==> src/rtl/phase_track_core.sv <==
// Multi-phase bit-clock recovery: counts data strobes against NUM_PHASE staggered gates,
// locks onto the strongest phase at end of preamble and optionally keeps re-tracking it.
module phase_track_core #(
    parameter int NUM_PHASE = 16,
    parameter int CNT_WIDTH = 16,
    parameter int DIV_WIDTH = 8,
    parameter int WIN_WIDTH = 12
) (
    input  logic                         clk_fast,
    input  logic                         rst_n,
    input  logic                         enable,
    input  logic                         preamble_end,
    input  logic                         adc_pulse,
    input  logic [DIV_WIDTH-1:0]         div_ratio,
    input  logic [DIV_WIDTH-1:0]         gate_w,
    input  logic                         track_mode,
    input  logic [WIN_WIDTH-1:0]         track_win,
    input  logic [CNT_WIDTH-1:0]         hyst,
    input  logic [CNT_WIDTH-1:0]         min_count,
    output logic                         sync_clk,
    output logic                         sync_locked,
    output logic                         lock_fail,
    output logic [$clog2(NUM_PHASE)-1:0] sel_phase_idx,
    output logic [CNT_WIDTH-1:0]         best_count,
    output logic                         relock_pulse,
    output logic [1:0]                   state
);
    localparam int IW = $clog2(NUM_PHASE);
    localparam int PW = DIV_WIDTH + 7;

    typedef enum logic [1:0] {
        IDLE   = 2'd0,
        SEARCH = 2'd1,
        LOCKED = 2'd2,
        FAIL   = 2'd3
    } state_t;

    state_t cur_state, next_state;

    logic [DIV_WIDTH-1:0] phase_cnt  [NUM_PHASE];
    logic [DIV_WIDTH-1:0] phase_init [NUM_PHASE];
    logic [CNT_WIDTH-1:0] hit_cnt    [NUM_PHASE];
    logic [NUM_PHASE-1:0] gate;
    logic [WIN_WIDTH-1:0] win_cnt;
    logic                 enable_d, pre_end_d, armed;

    logic [DIV_WIDTH-1:0] div_eff, gate_raw, gate_eff, div_last;
    logic [WIN_WIDTH-1:0] win_eff;
    logic [CNT_WIDTH-1:0] max_val;
    logic [IW-1:0]        max_idx;
    logic [CNT_WIDTH:0]   switch_thresh;
    logic                 rise, phase0_wrap, search_eval, lock_ok, window_eval, count_en;

    always_comb begin
        div_eff  = (div_ratio < DIV_WIDTH'(2)) ? DIV_WIDTH'(2) : div_ratio;
        div_last = div_eff - DIV_WIDTH'(1);
        gate_raw = (gate_w != '0) ? gate_w : (div_eff >> 1);
        gate_eff = gate_raw;
        if (gate_raw == '0)
            gate_eff = DIV_WIDTH'(1);
        else if (gate_raw > div_last)
            gate_eff = div_last;
        win_eff = (track_win == '0) ? WIN_WIDTH'(1) : track_win;
        for (int i = 0; i < NUM_PHASE; i++)
            phase_init[i] = DIV_WIDTH'((PW'(div_eff) * PW'(i)) / PW'(NUM_PHASE));
    end

    // Strict compare while scanning upward keeps the lowest index on ties.
    always_comb begin
        max_val = hit_cnt[0];
        max_idx = '0;
        for (int i = 1; i < NUM_PHASE; i++) begin
            if (hit_cnt[i] > max_val) begin
                max_val = hit_cnt[i];
                max_idx = IW'(i);
            end
        end
    end

    always_comb begin
        rise          = enable & ~enable_d;
        phase0_wrap   = (phase_cnt[0] >= div_last);
        search_eval   = enable && !rise && (cur_state == SEARCH) && armed
                        && preamble_end && !pre_end_d;
        lock_ok       = (max_val >= min_count);
        window_eval   = enable && !rise && (cur_state == LOCKED) && track_mode
                        && phase0_wrap && (win_cnt >= win_eff - WIN_WIDTH'(1));
        count_en      = enable && !rise && !search_eval && !window_eval
                        && ((cur_state == SEARCH) || ((cur_state == LOCKED) && track_mode));
        switch_thresh = {1'b0, hit_cnt[sel_phase_idx]} + {1'b0, hyst};
    end

    always_comb begin
        next_state = cur_state;
        if (!enable)
            next_state = IDLE;
        else if (rise)
            next_state = SEARCH;
        else if (search_eval)
            next_state = lock_ok ? LOCKED : FAIL;
    end

    always_ff @(posedge clk_fast or negedge rst_n) begin
        if (!rst_n)
            cur_state <= IDLE;
        else
            cur_state <= next_state;
    end

    // Phase counters free-run and only reload their stagger on an enable rise.
    always_ff @(posedge clk_fast or negedge rst_n) begin
        if (!rst_n) begin
            for (int i = 0; i < NUM_PHASE; i++) begin
                phase_cnt[i] <= '0;
                hit_cnt[i]   <= '0;
            end
            gate <= '0;
        end else begin
            for (int i = 0; i < NUM_PHASE; i++) begin
                gate[i] <= (phase_cnt[i] < gate_eff);
                if (rise)
                    phase_cnt[i] <= phase_init[i];
                else if (phase_cnt[i] >= div_last)
                    phase_cnt[i] <= '0;
                else
                    phase_cnt[i] <= phase_cnt[i] + DIV_WIDTH'(1);
                if (rise || search_eval || window_eval)
                    hit_cnt[i] <= '0;
                else if (count_en && adc_pulse && gate[i] && (hit_cnt[i] != '1))
                    hit_cnt[i] <= hit_cnt[i] + CNT_WIDTH'(1);
            end
        end
    end

    always_ff @(posedge clk_fast or negedge rst_n) begin
        if (!rst_n) begin
            enable_d      <= 1'b0;
            pre_end_d     <= 1'b0;
            armed         <= 1'b0;
            win_cnt       <= '0;
            sync_locked   <= 1'b0;
            lock_fail     <= 1'b0;
            sel_phase_idx <= '0;
            best_count    <= '0;
            relock_pulse  <= 1'b0;
        end else begin
            enable_d     <= enable;
            pre_end_d    <= preamble_end;
            relock_pulse <= 1'b0;
            if (rise)
                armed <= 1'b0;
            else if (cur_state == SEARCH)
                armed <= 1'b1;
            if (!enable || rise || search_eval || window_eval)
                win_cnt <= '0;
            else if ((cur_state == LOCKED) && track_mode && phase0_wrap)
                win_cnt <= win_cnt + WIN_WIDTH'(1);
            if (!enable) begin
                sync_locked <= 1'b0;
                lock_fail   <= 1'b0;
            end else if (rise) begin
                sync_locked   <= 1'b0;
                lock_fail     <= 1'b0;
                sel_phase_idx <= '0;
                best_count    <= '0;
            end else if (search_eval) begin
                if (lock_ok) begin
                    sync_locked   <= 1'b1;
                    sel_phase_idx <= max_idx;
                    best_count    <= max_val;
                end else begin
                    lock_fail     <= 1'b1;
                    sync_locked   <= 1'b0;
                    sel_phase_idx <= '0;
                end
            end else if (window_eval) begin
                best_count <= max_val;
                if ({1'b0, max_val} > switch_thresh) begin
                    sel_phase_idx <= max_idx;
                    relock_pulse  <= 1'b1;
                end
            end
        end
    end

    assign sync_clk = (cur_state == LOCKED) ? gate[sel_phase_idx] : gate[0];
    assign state    = cur_state;

endmodule

==> config.mk <==
export PLATFORM = asap7
export DESIGN_NAME = phase_track_core
export DESIGN_NICKNAME = d
export VERILOG_FILES = /design/src/rtl/phase_track_core.sv
export SDC_FILE = /design/constraint.sdc
export NUM_CORES = 2
export LEC_CHECK = 0
export ABC_AREA = 1
export BUFFER_PORTS_ARGS = -buffer_cell BUFx2_ASAP7_75t_R
export CAP_MARGIN = 20
export CORE_MARGIN = 2.5
export CORE_UTILIZATION = 60
export CORNER = TC
export CTS_CLUSTER_SIZE = 16
export DETAILED_ROUTE_END_ITERATION = 7
export HOLD_SLACK_MARGIN = 15.0
export PLACE_DENSITY = 0.79
export REMOVE_ABC_BUFFERS = 1
export SYNTH_ARGS = -nofsm -noshare
export SYNTH_HDL_FRONTEND = slang
export SYNTH_SLANG_ARGS = --single-unit
export TNS_END_PERCENT = 20
==> constraint.sdc <==
# times in ps, capacitances in fF
create_clock -name clk_fast -period 4390 [get_ports clk_fast]
set_input_delay 658.5 -clock clk_fast [delete_from_list [all_inputs] [get_ports clk_fast]]
set_output_delay 658.5 -clock clk_fast [all_outputs]
set_load 0.5 [all_outputs]
==> out/results.tsv <==
stage	metric	value	unit
global_routing	grt.total_usage	0.140	
synth	ys_async_sr_fraction	1.00	
worst_hold_path	timing.hold.worst.class	reg -> reg	
timing	setup_tns	0	ps
timing	final_clock_period_utilization_by_the_worst_path	0.970	
place	gp_routability_congestion	0.630	
critical_path	worst-endpoint-required	4468	ps
critical_path	cp_data_arrival_time	4334	ps
synth	synth_area_per_cell	0.112	sq um
flow_run	timing.max_cap.violations	0	
critical_path	setup.worst_path.end_class	flip-flop	
routing	vias_per_cell	8.37	
floorplan	fp.dieW	42.2	um
routing	wire_per_inst	2.68	um
critical_path	critPathMaxFanout	31	
critical_path	cp_num_buf_inv	28	
synth	synth.yosys.seq_area_share	0.201	
floorplan	floorplan.initialDensity	0.604	
critical_path	worst-setup-path-type	reg -> reg	
timing	hold_violations	0	
timing	maxClockFrequency	0.235	GHz
run_status	outcome	finished, final reports clean	
synth	yosysWarningCount	1	
routing	route.detailed.drc	0	
timing	worst_clock_skew	14.0	ps
synth	synth_top_cells_by_area	DFFASRHQNx1_ASAP7_75t_R (20%), AOI21x1_ASAP7_75t_R (12%), NAND2x1_ASAP7_75t_R (11%), NOR2x1_ASAP7_75t_R (8.1%), OAI21x1_ASAP7_75t_R (7.2%)	
synth	synthCells	7422	
routing	ant_nets	0	
finish	area.growth.synth_to_final	3.84	%
floorplan	floorplan.rows	137	
finish	final_layout_net_count	7843	
floorplan	fp.coreArea	1370	sq um
clocking	tritoncts_clock_tree	built	
clocking	cts-root-buf	BUFx8_ASAP7_75t_R	
critical_path	cp_top_family	simple AND/OR/NAND/NOR gates	
routing	first_iter_violations	1632	
synth	synth.distinct_cells	43	
clocking	tritoncts.num_buffers	34	
routing	finalWirelength	21700	um
timing	maxSlewViolCount	0	
routing	drt-pass1-iter-count	6	
global_routing	grt_pass1_wl	32700	um
routing	via_count	67635	
timing	clock_period_minus_final_worst_setup_slack	4256	ps
synth	synth.ff_latch_count	440	
place	port_buffers	91	
clocking	cts-root-to-sink-buffers	3	
timing	timing.max_slew.rel_slack	0.171	
synth	synth_top_cells_by_count	INVx1_ASAP7_75t_R (1028), NAND2x1_ASAP7_75t_R (1000), AOI21x1_ASAP7_75t_R (867)	
critical_path	setup.worst_path.start_class	flip-flop	
clocking	htree_levels	2	
critical_path	crit_path_max_incr_delay	75	ps
global_routing	grt_start_max_net_pins	109	
finish	final_layout_size_suffix_gt1_frac	0.136	
global_routing	grt_pass1_vias	59547	
floorplan	area_enclosed_by_the_die_boundary	1780	sq um
finish	insertedDiodeCount	0	
clocking	clkLatencyLatePin	105	ps
clocking	clk_transition_reported_paths	15	ps
floorplan	top_level_i_o_count	92	
timing	tightestPinTransition	265	ps
clocking	ctsHoldBuffers	0	
synth	synth_largest_type_area_fraction	0.201	
floorplan	dieHeight	42.2	um
clocking	number_of_sinks_handled_by_clock_tree_synthesis	440	
synth	synth_area	830	sq um
timing	timing.final.setup_violations	0	
critical_path	reg2reg_slack	134	ps
synth	cell_type_contributing_the_most_total_cell_area_after_synthesis	DFFASRHQNx1_ASAP7_75t_R	
critical_path	worst_path_max_delay_cell	DFFASRHQNx1_ASAP7_75t_R	
synth	synthFlopType	DFFASRHQNx1_ASAP7_75t_R	
critical_path	path_common_cell	NAND2x1_ASAP7_75t_R	
synth	synth_most_common_cell	INVx1_ASAP7_75t_R	
global_routing	grt_remaining_overflow	0	
place	dp_hpwl	16700	um
==> cells in the final DEF, fill, tap and decap left out, types with 17 or more instances in the layout <==
cell type | synthesis | layout
OA211x2_ASAP7_75t_R | 68 | 68
AND2x2_ASAP7_75t_R | 216 | 216
BUFx2_ASAP7_75t_R | 313 | 93
AOI211x1_ASAP7_75t_R | 17 | 17
OAI21x1_ASAP7_75t_R | 512 | 513
DFFASRHQNx1_ASAP7_75t_R | 440 | 440
AO221x1_ASAP7_75t_R | 38 | 38
AO21x1_ASAP7_75t_R | 557 | 557
AOI22x1_ASAP7_75t_R | 18 | 18
OA21x2_ASAP7_75t_R | 239 | 239
OA22x2_ASAP7_75t_R | 18 | 18
FAx1_ASAP7_75t_R | 45 | 45
NAND2x2_ASAP7_75t_R | 21 | 29
AOI21x1_ASAP7_75t_R | 867 | 867
NOR2x1_ASAP7_75t_R | 768 | 762
BUFx16f_ASAP7_75t_R | 0 | 29
INVx1_ASAP7_75t_R | 1028 | 1023
NOR2x2_ASAP7_75t_R | 17 | 26
AND4x1_ASAP7_75t_R | 28 | 28
XOR2x2_ASAP7_75t_R | 84 | 84
TIEHIx1_ASAP7_75t_R | 1 | 440
AO32x1_ASAP7_75t_R | 75 | 75
AO22x1_ASAP7_75t_R | 22 | 22
OAI22x1_ASAP7_75t_R | 22 | 22
OR3x1_ASAP7_75t_R | 97 | 97
MAJx2_ASAP7_75t_R | 61 | 61
BUFx3_ASAP7_75t_R | 56 | 121
NAND2x1_ASAP7_75t_R | 1000 | 995
AND3x1_ASAP7_75t_R | 345 | 345
NOR3x1_ASAP7_75t_R | 27 | 27
NAND3x1_ASAP7_75t_R | 321 | 321
==> final timing paths <==
path	endpoint	from	cells past startpoint
min in group asynchronous	best_count[3]$_DFFE_PN0P_	rst_n	1
setup reg to reg	best_count[11]$_DFFE_PN0P_	hit_cnt[253]$_DFFE_PN0P_	153
hold / removal	best_count[0]$_DFFE_PN0P_	best_count[0]$_DFFE_PN0P_	1
hold reg to reg	best_count[0]$_DFFE_PN0P_	best_count[0]$_DFFE_PN0P_	1
max in group asynchronous	hit_cnt[168]$_DFFE_PN0P_	rst_n	4
setup / recovery	best_count[11]$_DFFE_PN0P_	hit_cnt[253]$_DFFE_PN0P_	153
==> logic make-up after synthesis <==
family	Yosys count	share of synthesized area
and+or+nand+nor	2870	0.337
AOI/OAI and AO/OA	2467	0.329
buffers and inverters	1439	0.0931
DFF	440	0.201
adders and majority gates	106	0.0207
xor gates and xnor gates	99	0.0191
other	1	0.0000527
==> metrics by stage <==
step / util / std cells / setup WS (ps) / cell area (sq um) / hold slack (ps)
finish: 0.627 / 8084 / 134 / 862 / 56.1
global placement: 0.613 / 7977 / -375 / 842 / 56.6
global route: 0.627 / 8084 / -3.30 / 862 / 58.5
detailed placement: 0.613 / 7978 / -426 / 842 / 56.5
CTS: 0.623 / 8035 / 1.26 / 857 / 56.9
floorplan: - / 7463 / -1099 / 818 / 54.8
==> repair_timing <==
| action | CTS | global route |
|---|---|---|
| gates resized for setup | 14 | 16 |
| endpoints found under the setup margin | 24 | 24 |
| cloned | 6 | 1 |
| pin swaps | 8 | 11 |
| setup buffers | 6 | 48 |
==> worst reg2reg max path, delay by kind of cell, from the launching register on <==
kind / cells / stage delay, ps
flops: 1 / 75
compound gates: 23 / 515
buf+inv: 28 / 1035
simple gates: 102 / 2605
==> routing by layer <==
| metal | track usage | wire length, um | vias up |
|---|---|---|---|
| M7 | 0.0000617 | 0 | - |
| M6 | 0.000203 | 7 | 2 |
| M5 | 0.0234 | 565 | 10 |
| M4 | 0.0369 | 3310 | 413 |
| M3 | 0.297 | 10900 | 5597 |
| M2 | 0.321 | 6870 | 36825 |
| M1 | - | - | 24788 |
==> layout make-up <==
class | count | area [sq um]
Tie cell | 440 | 19.2
Inverter | 1041 | 46.1
Sequential cell | 440 | 167
Tap cell | 343 | 10.0
Timing Repair Buffer | 226 | 19.4
Fill cell | 7323 | 512
Clock inverter | 4 | 1.63
Clock buffer | 41 | 11.2
Multi-Input combinational cell | 5549 | 588
==> registers in the layout (all words and copies together), names as in the netlist, 2 cells and up <==
name	count
state	2
hit_cnt	256
sel_phase_idx	4
win_cnt	12
gate	16
phase_cnt	128
best_count	16
Power is not shown: default switching activity piles up to over one toggle a cycle in this logic, so the estimate is an artifact.
